[src/rtl/cskip_a16.sv]
// 16-bit unsigned carry-skip adder: four 4-bit ripple blocks, each with a group-propagate bypass mux.
// Latency: one cycle; S/cout register x + y on every rising clk edge.
// Backpressure: none; accepts one addition per cycle with no handshake or enable.
module cskip_a16 (
    input  logic        clk,
    input  logic        rst,
    input  logic [15:0] x,
    input  logic [15:0] y,
    output logic [15:0] S,
    output logic        cout
);

    logic [15:0] p;
    logic [15:0] g;
    logic [15:0] sum_c;
    logic [4:0]  blk_c;  // blk_c[k] is the carry into block k; blk_c[4] is the final carry
    logic [3:0]  blk_p;  // group propagate per block, selects the bypass path

    // Bitwise propagate/generate terms feeding every block.
    always_comb begin
        p = x ^ y;
        g = x & y;
    end

    // Ripple inside each block, then a skip mux chooses between the ripple carry-out
    // and the block's own carry-in when every bit of the block propagates.
    always_comb begin
        logic rc;
        rc       = 1'b0;
        sum_c    = '0;
        blk_c    = '0;
        blk_p    = '0;
        blk_c[0] = 1'b0;
        for (int k = 0; k < 4; k++) begin
            rc = blk_c[k];
            for (int i = 0; i < 4; i++) begin
                sum_c[4*k+i] = p[4*k+i] ^ rc;
                rc           = g[4*k+i] | (p[4*k+i] & rc);
            end
            blk_p[k]   = &p[4*k +: 4];
            blk_c[k+1] = blk_p[k] ? blk_c[k] : rc;
        end
    end

    // Output registers; reset clears them immediately, independent of the clock.
    always_ff @(posedge clk or posedge rst) begin
        if (rst) begin
            S    <= 16'h0000;
            cout <= 1'b0;
        end else begin
            S    <= sum_c;
            cout <= blk_c[4];
        end
    end

endmodule

[config.mk]
export PLATFORM = asap7
export DESIGN_NAME = cskip_a16
export DESIGN_NICKNAME = d
export VERILOG_FILES = /design/src/rtl/cskip_a16.sv
export SDC_FILE = /design/constraint.sdc
export NUM_CORES = 1
export LEC_CHECK = 0
export BUFFER_PORTS_ARGS = -buffer_cell BUFx2_ASAP7_75t_R
export CORE_MARGIN = 1.2
export CORE_UTILIZATION = 45
export CORNER = TC
export CTS_BUF_LIST = BUFx4_ASAP7_75t_R
export DETAILED_ROUTE_END_ITERATION = 16
export MAX_ROUTING_LAYER = M5
export PLACE_DENSITY_LB_ADDON = 0.12
export SYNTH_ARGS = -nofsm -noshare
export SYNTH_HDL_FRONTEND = slang
export SYNTH_SLANG_ARGS = --single-unit
[constraint.sdc]
# times in ps, capacitances in fF
create_clock -name clk -period 915 [get_ports clk]
set_clock_uncertainty 5 [all_clocks]
set_input_delay 91.5 -clock clk [delete_from_list [all_inputs] [get_ports clk]]
set_output_delay 91.5 -clock clk [all_outputs]
set_load 10 [all_outputs]
Yosys cells after proc, flatten, opt, wreduce, memory -nomap -nowiden
Cells that the tools add are included.
{"block": "classes", "muxes": 4, "n_bitwise": 47, "reduce_logical": 4}
{"cell": "$and A16 B16 Y16", "n": 1}
{"cell": "$reduce_and A4 Y1", "n": 4}
{"cell": "$xor A16 B16 Y16", "n": 1}
{"cell": "$and A1 B1 Y1", "n": 15}
{"cell": "$or A1 B1 Y1", "n": 15}
{"cell": "$xor A1 B1 Y1", "n": 15}
{"cell": "$mux W1", "n": 4}
{"block": "totals", "regBits": 17, "input_bits": 34, "out_inout_bits": 17, "wordCells": 57}

Depth between registers and ports, before layout
{"block": "depth", "word_depth": 35, "ltp_mapped": 31, "mapped_depth_nobuf": 31}

Worst setup path after synthesis
No wires, ideal clock.
{"block": "synth_timing", "kind": "input to register", "from": "input x[0]", "to": "register S[15]", "setup_time_ps": 21.3, "arrival_ps": 695.7, "required_ps": 888.7, "slack_ps": 193.0, "stages": 31, "path_buffers": 0, "path_cell_list": "AND2x2 -> FAx1 -> INVx1 -> FAx1 -> INVx1 -> FAx1 -> INVx1 -> FAx1 -> INVx1 -> FAx1 -> INVx1 -> FAx1 -> INVx1 -> FAx1 -> INVx1 -> FAx1 -> INVx1 -> FAx1 -> INVx1 -> FAx1 -> INVx1 -> FAx1 -> INVx1 -> FAx1 -> INVx1 -> FAx1 -> INVx1 -> FAx1 -> INVx1 -> FAx1 -> INVx1"}
{"block": "synth_via", "elab_chain_cells": 33, "word_cells_on_any_way": 35, "classes_between": "mux (3); bitwise (31); reduce/logical (1)"}
{"element": "start, declared", "line_no": "7", "source": "input logic [15:0] x,"}
{"element": "$and A16 B16 Y16", "line_no": "22", "source": "g = x & y;"}
{"element": "$and A1 B1 Y1", "line_no": "38", "source": "rc = g[4*k+i] | (p[4*k+i] & rc);"}
{"element": "$or A1 B1 Y1", "line_no": "38"}
{"element": "$and A1 B1 Y1", "line_no": "38"}
{"element": "$or A1 B1 Y1", "line_no": "38"}
{"element": "$and A1 B1 Y1", "line_no": "38"}
{"element": "$or A1 B1 Y1", "line_no": "38"}
{"element": "$mux W1 (*)", "line_no": "41", "source": "blk_c[k+1] = blk_p[k] ? blk_c[k] : rc;"}
{"element": "[18 not listed]"}
{"element": "$and A1 B1 Y1 (*)", "line_no": "38"}
{"element": "$or A1 B1 Y1 (*)", "line_no": "38"}
{"element": "$and A1 B1 Y1 (*)", "line_no": "38"}
{"element": "$or A1 B1 Y1 (*)", "line_no": "38"}
{"element": "$and A1 B1 Y1 (*)", "line_no": "38"}
{"element": "$or A1 B1 Y1 (*)", "line_no": "38"}
{"element": "$xor A1 B1 Y1 (*)", "line_no": "37", "source": "sum_c[4*k+i] = p[4*k+i] ^ rc;"}
{"element": "named net sum_c[15]", "line_no": "15", "source": "logic [15:0] sum_c;"}
{"element": "end signal, assigned", "line_no": "51", "source": "S <= sum_c;"}
{"element": "end, declared", "line_no": "9", "source": "output logic [15:0] S,"}
The timed path passes the listed nets; every way through them passes the cells marked *.

Final worst setup path
Same ends and word-level chain as after synthesis.

==> flow_summary.ini <==
[timing]
finalSetupViolCount = 0
setup_repair_after_global_routing_missed_its_margin = false
timing.max_slew.rel_slack = 0.5640
fmaxAchievable_ghz = 1.404
drv_slew = 0
final_min_period_over_clock_period = 0.7783
hold_viol = 0
tns_setup_ps = 0
period_minus_slack_ps = 712.1
tightest_slew_ps = 139.5

[detailed_routing]
drcViolationCount = 0
vias_per_cell = 4.180
routedWlPerCell_um = 1.069
dr.first_iter.drc_count = 27
detail_route.wirelength_um = 202
route.vias.total = 790
postRouteAntennaNets = 0
dr.pass1.iters = 2

[setup_path]
cp-end-kind = register
worst_setup_path_start_kind = input pin
criticalPathCategory = input pin to register
critPathArrivalTime_ps = 739
crit_fanout = 2
data_required_time_at_the_worst_endpoint_ps = 942
critPathMaxStageDelay_ps = 40
worst_path_max_delay_cell = FAx1_ASAP7_75t_R

[yosys]
main_combinational_cell_family_by_area_after_synthesis = adder cells
synth_seq_cells = 17
syn-instance-count = 83
post-synth-top-area-fraction = 0.5410
synth_simple_gate_area_frac = 0.007344
synth_common_cells = INVx1_ASAP7_75t_R, DFFASRHQNx1_ASAP7_75t_R, FAx1_ASAP7_75t_R
count_of_warnings_emitted_by_yosys = 1
synth.yosys.seq_area_share = 0.5410
yosys.area_share.adder = 0.2570
ys_top_cells_by_area = DFFASRHQNx1_ASAP7_75t_R, FAx1_ASAP7_75t_R, INVx1_ASAP7_75t_R, XOR2x1_ASAP7_75t_R, AND2x2_ASAP7_75t_R
synth-compound-area-share = 0
syn_avg_cell_area_um2 = 0.1435
synth_cell_type_count = 6
async_reset_ff_frac = 1.000
netlist.top_cell.by_area = DFFASRHQNx1_ASAP7_75t_R
synthXorXnorAreaFrac = 0.01469
netlist_area_um2 = 11.91
synth_ff_type = DFFASRHQNx1_ASAP7_75t_R
synth_most_common_cell = INVx1_ASAP7_75t_R

[pwr]
p_total_mw = 0.07402
power.static_leakage_nw = 9.206
pwr_density_cell_nw_per_um2 = 4178
vdd_ir_drop_max_v = 0.002038

[global_routing]
gr-usage-m4 = 0.01579
grt_util_m2 = 0.07471
overflow = 0
grt_first_pass_wirelength_um = 360
grt_usage = 0.06441
grt_max_degree = 18
globalRoutem3Util = 0.1077
grt-busiest-layer = M3
first_global_vias = 945

[placement]
place.port_buffers = 50
place.gp.congestion = 0.4765
dp_hpwl_um = 194.4

[clocking]
clock-sinks = 17
ctsHoldBuffers = 0
cts_repair_resize_count = 0
cts_tree = built
worst_path_clk_slew_ps = 19
cts_root_buffer = BUFx4_ASAP7_75t_R
clock_path_buffers = 2
cts.repair_timing.setup_buffer_count = 0
htreeDepth = 1
cts_inserted_buffers = 3

[layout]
area_growth_pct = 48.71
layout.nets = 203
final_util = 0.7181
n_antenna_cell = 0
fill_cell_total_of_the_finished_layout = 158
drive_gt1_frac = 0.3595

[floorplanning]
floorplan.initialDensity = 0.4829
die_width_um = 7.544
dieArea_um2 = 56.91
coreArea_um2 = 24.67
placementRows = 18
floorplan.io_pins = 51
die_height_um = 7.544

[job]
drv_cap = 0

[status]
outcome = finished, final reports clean

[worst_hold_path]
hold_path_class = input pin to register
==> cell type report <==
| class | instances | area (um2) | area share |
|---|---|---|---|
| Tap cell | 36 | 1.050 | 0.05926 |
| Inverter | 48 | 2.100 | 0.1185 |
| Sequential cell | 17 | 6.444 | 0.3638 |
| Timing Repair Buffer | 50 | 3.645 | 0.2058 |
| Clock buffer | 4 | 0.4082 | 0.02305 |
| Tie cell | 17 | 0.7436 | 0.04198 |
| Multi-Input combinational cell | 17 | 3.324 | 0.1877 |
==> routing by layer <==
layer / routed length, um / part of all wire / up-vias
M3: 105 / 0.52 / 55
M4: 12 / 0.059 / 32
M5: 30 / 0.15 / 0
M7: 0 / 0 / -
M2: 53 / 0.26 / 411
M6: 0 / 0 / 0
M1: - / - / 292
==> where the power goes <==
| group | internal [mW] | leakage [nW] | switching, mW |
|---|---|---|---|
| clock network | 0.00784 | 0.477 | 0.00634 |
| logic | 0.00966 | 5.66 | 0.0245 |
| registers | 0.0245 | 3.07 | 0.00114 |
==> cells by family (layout without fill, tap and decap cells) <==
kind of cell  Yosys count  after routing
xor+xnor                1              1
fa+ha+maj              15             15
buf+inv                48            102
flops                  17             17
other cells             1             17
simple gates            1              1
==> flip-flops by register name, summed over array words and instances (netlist names) <==
register	cells
S	16
cout	1
==> metrics by stage <==
| step | hold WS, ps | cells | area [um2] | setup WS, ps |
|---|---|---|---|---|
| finish | 47.67 | 189 | 17.71 | 202.9 |
| global placement | 102.6 | 185 | 17.31 | 149.6 |
| detailed placement | 103.3 | 185 | 17.31 | 142.3 |
| floorplan | 82.71 | 99 | 12.61 | 193.0 |
| global route | 46.06 | 189 | 17.71 | 144.8 |
| CTS | 46.80 | 189 | 17.71 | 195.0 |
==> worst max-delay path, delay by kind of cell <==
family	cells	cell delay, ps
adders and majority gates	15	352
and+or+nand+nor	1	23
buffers and inverters	16	271
==> worst paths after layout <==
kind / from / to / slack (ps) / cells after the start
max: x[0] / S[15]$_DFF_PP0_ / 203 / 32
min: x[0] / S[0]$_DFF_PP0_ / 48 / 2
max in group asynchronous: rst / S[13]$_DFF_PP0_ / 811 / 2
min in group asynchronous: rst / S[5]$_DFF_PP0_ / 66 / 2
==> cells in the final DEF, fill, tap and decap left out, drive strengths merged <==
| master | instances |
|---|---|
| XOR2 | 1 |
| FA | 15 |
| DFFASRHQN | 17 |
| BUF | 54 |
| AND2 | 1 |
| TIEHI | 17 |
| INV | 48 |
Note: power is estimated with default switching activity, not from simulation.
